[src/rtl/io_pad_arbiter.sv]
// Round-robin arbiter granting one pad function at a time, with forced idle turnaround after transmit use.
// Optional grant-hold timeout enabled by defining IO_PAD_ARBITER_TIMEOUT_EN.
module io_pad_arbiter #(
   parameter int RXCOUNT    = 2,
   parameter int TXCOUNT    = 2,
   parameter int TURNAROUND = 1,
   parameter int MAXHOLD    = 16,
   localparam int FUNCCOUNT = RXCOUNT + TXCOUNT,
   localparam int MUXWIDTH  = $clog2(FUNCCOUNT)
) (
   input  logic                 clk,
   input  logic                 rst,
   input  logic [FUNCCOUNT-1:0] req,
   output logic [FUNCCOUNT-1:0] grant,
   output logic [MUXWIDTH-1:0]  func_select,
   output logic                 busy
);

   localparam int TCW = (TURNAROUND > 0) ? $clog2(TURNAROUND + 1) : 1;
   localparam logic [MUXWIDTH-1:0] FIRST_TX = MUXWIDTH'(RXCOUNT);
   localparam logic [MUXWIDTH-1:0] LAST_IDX = MUXWIDTH'(FUNCCOUNT - 1);

   if (FUNCCOUNT < 2) begin : g_bad_count
      $error("io_pad_arbiter: RXCOUNT+TXCOUNT must be at least 2");
   end
   if (MAXHOLD < 1) begin : g_bad_hold
      $error("io_pad_arbiter: MAXHOLD must be at least 1");
   end

   typedef enum logic [1:0] {IDLE, GRANT, TURN} state_t;

   state_t                state_q, state_n;
   logic [FUNCCOUNT-1:0]  grant_q, grant_n;
   logic [MUXWIDTH-1:0]   sel_q, sel_n;
   logic [MUXWIDTH-1:0]   ptr_q, ptr_n;
   logic [TCW-1:0]        turn_q, turn_n;
   logic [MUXWIDTH-1:0]   pick;
   logic                  release_now;

`ifdef IO_PAD_ARBITER_TIMEOUT_EN
   localparam int HCW = $clog2(MAXHOLD + 1);
   logic [HCW-1:0] hold_q, hold_n;
`endif

   function automatic logic [MUXWIDTH-1:0] rr_index(input logic [MUXWIDTH-1:0] base,
                                                    input int unsigned offset);
      int unsigned s;
      s = int'(base) + offset;
      if (s >= FUNCCOUNT) s = s - FUNCCOUNT;
      return MUXWIDTH'(s);
   endfunction

   // First requester at or after the pointer, scanning with wrap-around.
   always_comb begin
      pick = '0;
      for (int unsigned k = FUNCCOUNT; k > 0; k--) begin
         if (req[rr_index(ptr_q, k - 1)]) pick = rr_index(ptr_q, k - 1);
      end
   end

   always_comb begin
      release_now = !req[sel_q];
`ifdef IO_PAD_ARBITER_TIMEOUT_EN
      if ((hold_q == HCW'(MAXHOLD)) && |(req & ~grant_q)) release_now = 1'b1;
`endif
   end

   always_comb begin
      state_n = state_q;
      grant_n = grant_q;
      sel_n   = sel_q;
      ptr_n   = ptr_q;
      turn_n  = turn_q;
`ifdef IO_PAD_ARBITER_TIMEOUT_EN
      hold_n  = hold_q;
`endif
      case (state_q)
         IDLE: begin
            if (|req) begin
               grant_n       = '0;
               grant_n[pick] = 1'b1;
               sel_n         = pick;
               state_n       = GRANT;
`ifdef IO_PAD_ARBITER_TIMEOUT_EN
               hold_n        = HCW'(1);
`endif
            end
         end
         GRANT: begin
            if (release_now) begin
               grant_n = '0;
               sel_n   = '0;
               ptr_n   = (sel_q == LAST_IDX) ? '0 : sel_q + 1'b1;
               turn_n  = '0;
               state_n = ((sel_q >= FIRST_TX) && (TURNAROUND > 0)) ? TURN : IDLE;
            end
`ifdef IO_PAD_ARBITER_TIMEOUT_EN
            else if (hold_q != HCW'(MAXHOLD)) begin
               hold_n = hold_q + 1'b1;
            end
`endif
         end
         TURN: begin
            if (turn_q == TCW'(TURNAROUND - 1)) begin
               turn_n  = '0;
               state_n = IDLE;
            end else begin
               turn_n  = turn_q + 1'b1;
            end
         end
         default: begin
            state_n = IDLE;
            grant_n = '0;
            sel_n   = '0;
         end
      endcase
   end

   always_ff @(posedge clk) begin
      if (rst) begin
         state_q <= IDLE;
         grant_q <= '0;
         sel_q   <= '0;
         ptr_q   <= '0;
         turn_q  <= '0;
`ifdef IO_PAD_ARBITER_TIMEOUT_EN
         hold_q  <= '0;
`endif
      end else begin
         state_q <= state_n;
         grant_q <= grant_n;
         sel_q   <= sel_n;
         ptr_q   <= ptr_n;
         turn_q  <= turn_n;
`ifdef IO_PAD_ARBITER_TIMEOUT_EN
         hold_q  <= hold_n;
`endif
      end
   end

   assign grant       = grant_q;
   assign func_select = sel_q;
   assign busy        = (state_q != IDLE);

endmodule

[config.mk]
export PLATFORM = ihp-sg13g2
export DESIGN_NAME = io_pad_arbiter
export DESIGN_NICKNAME = d
export VERILOG_FILES = /design/src/rtl/io_pad_arbiter.sv
export SDC_FILE = /design/constraint.sdc
export NUM_CORES = 1
export LEC_CHECK = 0
export ABC_AREA = 1
export BUFFER_PORTS_ARGS = -buffer_cell sg13g2_buf_2
export CORE_AREA = 18 18 81 84
export CTS_CLUSTER_DIAMETER = 50
export DETAILED_ROUTE_END_ITERATION = 10
export DIE_AREA = 0 0 99 102
export PLACE_DENSITY_LB_ADDON = 0.2
export REMOVE_ABC_BUFFERS = 1
export SLEW_MARGIN = 20
export SYNTH_ARGS = -nofsm -noshare
export SYNTH_HDL_FRONTEND = slang
export SYNTH_SLANG_ARGS = --single-unit
[constraint.sdc]
create_clock -name clk -period 1.1 [get_ports clk]
set_clock_uncertainty 0.1 [all_clocks]
set_input_delay 0.11 -clock clk [delete_from_list [all_inputs] [get_ports clk]]
set_output_delay 0.11 -clock clk [all_outputs]
set_load 0.01 [all_outputs]
==> results of run 1 <==
-- cell usage after synthesis (all sizes together) --
cell / n
nor2: 15
o21ai: 1
tiehi: 1
xnor2: 2
nand3b: 2
nand3: 9
inv: 13
nor2b: 2
nand2b: 1
nand2: 37
a21oi: 11
dfrbpq: 10
-- flip-flops by register name (all words and copies together) (netlist names) --
signal and count:
ptr_q 2, state_q 2, grant 4, func_select 2
-- timing repair --
item	in CTS	in global routing
gates resized for setup	4	6
setup buffers	1	0
pin swaps	1	0
cloned	0	0
endpoints found under the setup margin	6	6
-- final timing paths --
kind | startpoint | end
worst max-delay path | ptr_q[0] | grant[2]
worst min-delay path | rst | grant[2]
worst max register to register | ptr_q[0] | grant[2]
worst min register to register | grant[3] | grant[3]
-- report_power, final --
group	switching [W]	internal (W)
Combinational	0.000209	0.000149
Clock	0.0000772	0.0000544
Sequential	0.0000260	0.000556
-- through the flow --
step	instances	instance area [sq um]	setup slack, ps
4_1_cts	142	1620	-23.2
2_1_floorplan	113	1370	25.1
6_report	142	1650	-20.2
3_5_place_dp	138	1570	-81.4
5_1_grt	142	1650	-129
3_3_place_gp	138	1570	-97.3
-- cell families after synthesis --
group                  Yosys count  synth area share [%]
XOR/XNOR                         2                  2.22
buffers and inverters           13                  6.67
other                            1                 0.556
AND/OR/NAND/NOR                 66                  43.9
flip-flops                      10                  37.5
AO/OA/AOI/OAI                   12                  9.17
-- routing by layer --
| metal | wire, um | vias to the layer above | track usage (%) |
|---|---|---|---|
| Metal2 | 1300 | 302 | 9.83 |
| Metal1 | - | 401 | - |
| Metal5 | 0 | - | 0 |
| Metal3 | 943 | 15 | 5.43 |
| Metal4 | 68 | 0 | 0 |
-- final cells by class --
| cell class | count | area, sq um |
|---|---|---|
| Clock buffer | 3 | 27.2 |
| Fill cell | 279 | 2360 |
| Inverter | 13 | 87.1 |
| Multi-Input combinational cell | 80 | 755 |
| Sequential cell | 10 | 494 |
| Tie cell | 10 | 72.6 |
| Timing Repair Buffer | 26 | 210 |
-- worst register-to-register path, stage delays in order (launching register included) --
cell	delay, ps
dfrbpq_2	250
xnor2_1	130
nor2_2	80
nor2_2	60
nand2_2	60
nand3_1	50
nand2_2	90
nand2b_1	120
a21oi_2	60
==> impl_metrics.csv, run 1 <==
group,metric,value,unit
outcome,status,"finished with violations",
outcome,violations,"setup timing",
cells_and_area,synthToLayoutAreaGrowth,26.0,%
critical_path,path_cells,"xnor2_1, nor2_2, nor2_2, nand2_2, nand3_1, nand2_2, nand2b_1, a21oi_2",
cts,cts_sinks,10,
synth,syn_inst,104,
pwr,fin_total_pwr,0.00107,W
critical_path,cp_slowest_cell,"dfrbpq_2",
timing,maxSlewViolCount,0,
worst_hold_path,hold_depth,2,
route,vias,718,
route,wire_per_inst,16.3,um
route,routed_via_density,5.06,
place,gp_congestion,0.461,
cells_and_area,drive_above_1_share,35.9,%
cts,clock_latency,160,ps
run,drv_cap,0,
global_routing,grt_max_degree,9,
critical_path,reg2reg_depth,8,
timing,worst_pin_slew,161,ps
global_routing,grt_pass1_vias,746,
route,first_pass_iters,4,
cells_and_area,utilization,41.0,%
cts,root_buffer,"buf_2",
synth,ys_seq_area_share,37.5,%
floorplanning,tap_cells,0,
route,drc_errors,0,
cts,cts_buffer_depth,2,
synth,yosysWarnings,1,
floorplanning,rows,17,
critical_path,end_kind,"register",
critical_path,cp.depth,8,
cells_and_area,antenna_cells,0,
timing,layout_min_cycle_time,1120,ps
critical_path,worst-path-buf-inv,0,
place,portBuffers,12,
critical_path,startpoint_type,"register",
timing,drv_fanout,0,
critical_path,cp_top_family,"simple AND/OR/NAND/NOR gates",
timing,timing.final.ws_setup,-20.2,ps
pwr,irDropWorstVdd,0.0180,V
timing,max-slew-margin-rel,93.6,%
synth,synth_seq_cells,10,
route,antenna_left,0,
critical_path,critPathKind,"reg2reg",
floorplanning,start_util,32.6,%
critical_path,crit_path_max_fanout,8,
cells_and_area,final_cell_mix,"nand2_1 (21), nand2_2 (16), buf_2 (15)",
cts,htreeDepth,1,
cts,clkSlewWorstSetupHoldPaths,60,ps
synth,syn_avg_cell_area,12.6,sq um
critical_path,arrival,1060,ps
global_routing,gr-total-overflow,0,
synth,yosysUniqueCellTypes,18,
synth,synth_area_leader_cell,"dfrbpq_1",
timing,finalSetupViolations,2,
floorplanning,fp.dieW,99,um
cts,cts_buffers,3,
cells_and_area,nNetsFinal,150,
critical_path,r2r_slack,-20,ps
global_routing,gr-usage-all-layers,3.70,%
floorplanning,io_pins,13,
global_routing,antenna_found_initial,0,
global_routing,grt_pass1_wl,4130,um
critical_path,worstPathRequired,1040,ps
synth,synth_top_area_share,37.5,%
critical_path,slowest_delay,250,ps
floorplanning,die_y,102,um
cells_and_area,layout_commonest_cell,"nand2_1",
route,wirelength,2320,um
floorplanning,core,4010,sq um
pwr,powerDensity,652,nW/um^2
floorplanning,die-area,10100,sq um
timing,rsz0062_at_grt,"true",
cts,holdBufCountCts,0,
timing,finalHoldViolations,0,
synth,yosys-top-cells-area,"dfrbpq_1 (38%), nand2_1 (14%), nand2_2 (10%)",
route,drt_iter0_drc,32,
timing,hold-worst-slack,24.8,ps
place,post-dp-hpwl,1900,um
timing,min_period_over_period,102,%
timing,max_freq,0.893,GHz
synth,netlist_area,1310,sq um
worst_hold_path,hp-class,"in2reg",
pwr,p_leak,151,nW
timing,fin_setup_tns,-33.4,ps
cts,cts_tree,"built",
No activity file was read; power rests on OpenSTA's default activity.
==> inputs of run 2 (changes only) <==
--- a/config.mk
+++ b/config.mk
@@ -7,10 +7,12 @@
 export LEC_CHECK = 0
 export ABC_AREA = 1
 export BUFFER_PORTS_ARGS = -buffer_cell sg13g2_buf_2
-export CORE_AREA = 18 18 81 84
+export CELL_PAD_IN_SITES_DETAIL_PLACEMENT = 0
+export CELL_PAD_IN_SITES_GLOBAL_PLACEMENT = 2
+export CORE_ASPECT_RATIO = 0.9
+export CORE_UTILIZATION = 30
 export CTS_CLUSTER_DIAMETER = 50
 export DETAILED_ROUTE_END_ITERATION = 10
-export DIE_AREA = 0 0 99 102
 export PLACE_DENSITY_LB_ADDON = 0.2
 export REMOVE_ABC_BUFFERS = 1
 export SLEW_MARGIN = 20
==> run 2 against run 1 <==
Compared with the run above:
- the flow still finishes with violations (setup timing)
- design area rose by 0.22%
- clock power barely moved
- maximum frequency fell by 0.68%
- critical path depth rose by 3
- clock-buffer cell count did not move
- setup slack got worse by 7.7 ps
- utilization fell by 1.6 points
- sequential share of layout area fell by 0.066 points
- total power rose by 0.17%
- register-to-register slack barely moved
- cell count rose by 2.1%
- via count fell by 3.2%
==> impl_metrics.csv, run 2 (same netlist as run 1, synthesis figures left out) <==
group,metric,value,unit
critical_path,slowest_delay,240,ps
timing,finalSetupViolations,3,
critical_path,cp_top_family,"simple AND/OR/NAND/NOR gates",
outcome,violations,"setup timing",
floorplanning,core,4180,sq um
cts,clkSlewWorstSetupHoldPaths,60,ps
global_routing,gr-total-overflow,0,
route,antenna_left,0,
critical_path,path_cells,"inv_4, nand2_2, nand2_2, nand2_2, nor2b_2, nand2_2, a21oi_2, nand2_2, nor2_1, nor2b_1, nor2_1",
cts,cts_tree,"built",
global_routing,antenna_found_initial,0,
route,routed_via_density,4.79,
cells_and_area,drive_above_1_share,32.4,%
place,post-dp-hpwl,1890,um
global_routing,grt_pass1_wl,3960,um
pwr,irDropWorstVdd,0.00621,V
route,first_pass_iters,4,
cts,holdBufCountCts,0,
timing,max-slew-margin-rel,95.2,%
timing,maxSlewViolCount,0,
route,drt_iter0_drc,14,
timing,max_freq,0.887,GHz
floorplanning,die_y,97.6,um
critical_path,cp_slowest_cell,"dfrbpq_2",
pwr,p_leak,160,nW
cells_and_area,nNetsFinal,153,
critical_path,arrival,1080,ps
floorplanning,io_pins,13,
global_routing,grt_pass1_vias,754,
timing,drv_fanout,0,
timing,fin_setup_tns,-40.2,ps
pwr,powerDensity,652,nW/um^2
route,wirelength,2320,um
floorplanning,start_util,31.2,%
cells_and_area,synthToLayoutAreaGrowth,26.3,%
cells_and_area,ff_latch_area,494,sq um
cts,root_buffer,"buf_2",
floorplanning,die-area,10200,sq um
timing,min_period_over_period,103,%
worst_hold_path,hp-class,"in2reg",
timing,worst_pin_slew,120,ps
cells_and_area,antenna_cells,0,
route,drc_errors,0,
global_routing,grt_max_degree,9,
place,placed_area,1580,sq um
cells_and_area,multi_input_area,737,sq um
cts,cts_buffer_depth,2,
critical_path,worst-path-buf-inv,1,
cells_and_area,final_cell_mix,"nand2_1 (23), buf_1 (17), buf_2 (15)",
timing,timing.final.ws_setup,-27.9,ps
cells_and_area,stdcell_area,1650,sq um
place,gp_congestion,0.453,
floorplanning,tap_cells,0,
timing,layout_min_cycle_time,1130,ps
cells_and_area,layout_commonest_cell,"nand2_1",
floorplanning,rows,16,
floorplanning,fp.dieW,105,um
place,portBuffers,12,
route,wire_per_inst,16.0,um
run,drv_cap,0,
timing,rsz0062_at_grt,"true",
global_routing,gr-usage-all-layers,3.49,%
cells_and_area,nFillCells,288,
critical_path,end_kind,"register",
critical_path,crit_path_max_fanout,7,
cts,cts_buffers,3,
cts,cts_sinks,10,
cells_and_area,largest_reg_flops,4,
critical_path,crit_top_cell,"nand2_2",
critical_path,worstPathRequired,1050,ps
cts,htreeDepth,1,
outcome,status,"finished with violations",
cts,clock_latency,160,ps
critical_path,startpoint_type,"register",
timing,finalHoldViolations,0,
route,vias,695,
critical_path,critPathKind,"reg2reg",
## run 2: changes by cell type in the layout (fill, tap and decap cells not counted), sizes merged
cell  before  now
buf       29   32
## run 2: layout make-up
| class | instances | share of cell area [%] |
|---|---|---|
| Tie cell | 10 | 4.40 |
| Inverter | 13 | 5.28 |
| Sequential cell | 10 | 29.9 |
| Timing Repair Buffer | 29 | 14.1 |
| Multi-Input combinational cell | 80 | 44.7 |
| Clock buffer | 3 | 1.65 |
## run 2: repair_timing
| action | 4_1_cts | 5_1_grt |
|---|---|---|
| endpoints found under the setup margin | 6 | 6 |
| resized for setup | 4 | 2 |
| pin swaps | 1 | 1 |
| setup buffers | 3 | 0 |
## run 2: path summary, 6_finish.rpt
path / from / slack (ps) / cells after the start / to
worst max-delay path: ptr_q[0] / -30 / 11 / grant[0]
worst min-delay path: rst / 30 / 2 / func_select[0]
worst max register to register: ptr_q[0] / -30 / 11 / grant[0]
worst min register to register: grant[3] / 210 / 2 / grant[3]
## run 2: worst register-to-register path: stages (launching register included)
cell and delay (ps):
dfrbpq_2 240, inv_4 50, nand2_2 30, nand2_2 60, nand2_2 40, nor2b_2 100
nand2_2 60, a21oi_2 120, nand2_2 60, nor2_1 60, nor2b_1 40, nor2_1 40
## run 2: layer usage
metal | vias to the layer above | track usage, % | wire (um) | share of wire [%]
Metal2 | 288 | 8.85 | 1260 | 55
Metal4 | 0 | 0 | 8 | 0.35
Metal3 | 2 | 5.55 | 1040 | 45
Metal1 | 405 | - | - | -
Metal5 | - | 0 | 0 | 0
## run 2: metrics by stage
step | instances | worst slack [ps] | utilization (%) | hold slack [ps] | power (W)
6_report | 145 | -27.9 | 39.5 | 34.2 | 0.00107
3_5_place_dp | 139 | -77.7 | 37.8 | 196 | 0.000931
5_1_grt | 145 | -116 | 39.5 | 29.0 | 0.00115
3_3_place_gp | 139 | -81.2 | 37.8 | 193 | 0.000934
4_1_cts | 145 | -10.4 | 39.3 | 31.1 | 0.00108
2_1_floorplan | 113 | 25.1 | - | 59.9 | 0.000819
## run 2: report_power, final
part	switching (W)	total, W	internal (W)
Clock	0.0000784	0.000133	0.0000544
Sequential	0.0000258	0.000582	0.000556
Combinational	0.000207	0.000360	0.000153
==> inputs of run 3 (changes only) <==
--- a/config.mk
+++ b/config.mk
@@ -5,14 +5,11 @@
 export SDC_FILE = /design/constraint.sdc
 export NUM_CORES = 1
 export LEC_CHECK = 0
-export ABC_AREA = 1
 export BUFFER_PORTS_ARGS = -buffer_cell sg13g2_buf_2
-export CELL_PAD_IN_SITES_DETAIL_PLACEMENT = 0
-export CELL_PAD_IN_SITES_GLOBAL_PLACEMENT = 2
-export CORE_ASPECT_RATIO = 0.9
-export CORE_UTILIZATION = 30
+export CORE_AREA = 18 18 81 84
 export CTS_CLUSTER_DIAMETER = 50
 export DETAILED_ROUTE_END_ITERATION = 10
+export DIE_AREA = 0 0 99 102
 export PLACE_DENSITY_LB_ADDON = 0.2
 export REMOVE_ABC_BUFFERS = 1
 export SLEW_MARGIN = 20
==> run 3 against run 2 <==
Compared with the run above:
- the run now ends clean
- sequential power is 7.9% lower
- clock power about the same
- non-clock buffer count fell by 6
- design area shrank 14%
- synthesized cell count fell by 30%
- hold slack worse by 22 ps
- routed wire length is 2.5% lower
- utilization fell by 4.2 points
==> impl_metrics.csv, run 3 <==
group,metric,value,unit
cells_and_area,multi_input_area,586,sq um
floorplanning,core,4010,sq um
timing,fin_setup_tns,0,ps
global_routing,grt_pass1_wl,3740,um
pwr,powerDensity,578,nW/um^2
floorplanning,tap_cells,0,
worst_hold_path,hp-class,"in2reg",
critical_path,end_kind,"register",
route,drt_iter0_drc,39,
critical_path,r2r_slack,60,ps
synth,synthTopCellsByCount,"o21ai_1 (16), dfrbpq_1 (10), inv_1 (7)",
synth,yosysUniqueCellTypes,24,
synth,synth.area.mux_share,6.55,%
cells_and_area,nNetsFinal,115,
global_routing,gr-usage-all-layers,3.47,%
worst_hold_path,hold_depth,2,
route,antenna_left,0,
critical_path,critPathKind,"reg2reg",
floorplanning,rows,17,
critical_path,arrival,970,ps
timing,maxSlewViolCount,0,
floorplanning,start_util,28.3,%
cts,clock_latency,170,ps
critical_path,reg2reg_from,"state_q[1]",
timing,worst_pin_slew,256,ps
synth,synth_area_leader_cell,"dfrbpq_1",
timing,finalHoldViolations,0,
synth,synth_top_area_share,43.1,%
critical_path,startpoint_type,"register",
timing,finalSetupViolations,0,
synth,synth_compound_area_share,21.6,%
synth,syn_avg_cell_area,15.6,sq um
synth,syn_inst,73,
floorplanning,die_y,102,um
global_routing,grt_pass1_vias,607,
cells_and_area,utilization,35.3,%
run,drv_cap,0,
route,routed_via_density,5.64,
route,metal3_length,1120,um
synth,synth_seq_cells,10,
timing,max-slew-margin-rel,89.8,%
synth,synth_comb_area_leader,"simple AND/OR/NAND/NOR gates",
cts,cts_buffer_depth,2,
route,metal4_length,31,um
synth,synth_xor_area_share,1.28,%
timing,layout_min_cycle_time,1040,ps
cells_and_area,final_cell_mix,"o21ai_1 (16), buf_2 (16), tiehi (10)",
pwr,p_leak,164,nW
timing,drv_fanout,0,
place,portBuffers,12,
route,vias,603,
place,gp_congestion,0.507,
synth,ys_seq_area_share,43.1,%
critical_path,reg2reg_depth,5,
cells_and_area,ff_latch_area,494,sq um
synth,yosysMostFrequentCell,"o21ai_1",
global_routing,gr-total-overflow,0,
cts,cts_tree,"built",
route,wire_per_inst,21.1,um
cells_and_area,nFillCells,274,
cts,root_buffer,"buf_2",
cts,cts_sinks,10,
critical_path,worst_r2r_endpoint,"grant[1]",
critical_path,crit_path_max_fanout,6,
timing,max_freq,0.958,GHz
global_routing,grt_max_degree,8,
synth,ys.flop_type,"dfrbpq_1",
floorplanning,fp.dieW,99,um
route,drc_errors,0,
route,first_pass_iters,4,
cts,cts_buffers,3,
timing,min_period_over_period,94.9,%
synth,yosysWarnings,1,
cells_and_area,synthToLayoutAreaGrowth,24.6,%
route,wl_metal2,1100,um
floorplanning,die-area,10100,sq um
cells_and_area,antenna_cells,0,
worst_hold_path,hold_end,"ptr_q[1]",
global_routing,antenna_found_initial,0,
cts,htreeDepth,1,
synth,netlist_area,1140,sq um
route,wirelength,2260,um
place,post-dp-hpwl,1720,um
synth,yosys-top-cells-area,"dfrbpq_1 (43%), o21ai_1 (13%), a21oi_1 (4.0%)",
worst_hold_path,hp-start,"rst",
cts,clkSlewWorstSetupHoldPaths,60,ps
cells_and_area,drive_above_1_share,21.5,%
critical_path,worstPathRequired,1030,ps
pwr,irDropWorstVdd,0.00309,V
outcome,status,"finished, final reports clean",
timing,hold-worst-slack,12.0,ps
cells_and_area,largest_reg_flops,4,
critical_path,worstSetupStartpoint,"state_q[1]",
floorplanning,io_pins,13,
synth,synth_simple_gate_area_share,22.2,%
==> run 3: logic make-up (layout without fill, tap and decap cells) <==
group                  Yosys count  after routing
other                            1             10
buffers and inverters            8             33
AND/OR/NAND/NOR                 25             25
multiplexers                     3              3
XOR/XNOR                         1              1
AO/OA/AOI/OAI                   25             25
flip-flops                      10             10
==> run 3: timing repair <==
action / 4_1_cts / 5_1_grt
setup buffers: 0 / 5
resized for setup: 0 / 2
hold buffers: 0 / 0
setup endpoints to repair: 0 / 6
==> run 3: worst max path at each step <==
stage / to / slack, ps / cells after the start
after detailed placement: grant[2] / 40 / 5
after global placement: grant[2] / 30 / 5
after global routing: grant[1] / -40 / 5
after floorplan: func_select[0] / 60 / 4
final: grant[1] / 60 / 5
after CTS: grant[2] / 10 / 4
==> run 3: critical path: stages, from the launching register on <==
cell and delay (ps):
dfrbpq_2 220, or3_1 160, nor2_1 120, nand3b_1 120, buf_4 100, o21ai_1 90
==> run 3: metal layers <==
metal	global-route usage (%)	vias up	part of all wire [%]
Metal1	-	328	-
Metal2	8.32	270	49
Metal4	0	0	1.4
Metal3	5.80	5	50
Metal5	0	-	0
==> run 3: layout make-up <==
| cell class | instances | share of cell area, % |
|---|---|---|
| Timing Repair Buffer | 23 | 14.0 |
| Tie cell | 10 | 5.13 |
| Clock buffer | 3 | 1.92 |
| Inverter | 7 | 2.69 |
| Sequential cell | 10 | 34.9 |
| Multi-Input combinational cell | 54 | 41.4 |
==> run 3: power breakdown <==
group,internal (W),total [W],switching (W)
Clock,0.0000544,0.000132,0.0000771
Sequential,0.000523,0.000536,0.0000129
Combinational,0.0000702,0.000151,0.0000807
==> run 3: through the flow <==
step | cells | instance area (sq um) | total power, W | setup slack, ps
2_1_floorplan | 81 | 1190 | 0.000629 | 58.7
3_3_place_gp | 99 | 1340 | 0.000685 | 31.9
3_5_place_dp | 99 | 1340 | 0.000685 | 44.1
4_1_cts | 102 | 1370 | 0.000814 | 12.2
5_1_grt | 107 | 1420 | 0.000863 | -36.4
6_report | 107 | 1420 | 0.000819 | 55.7
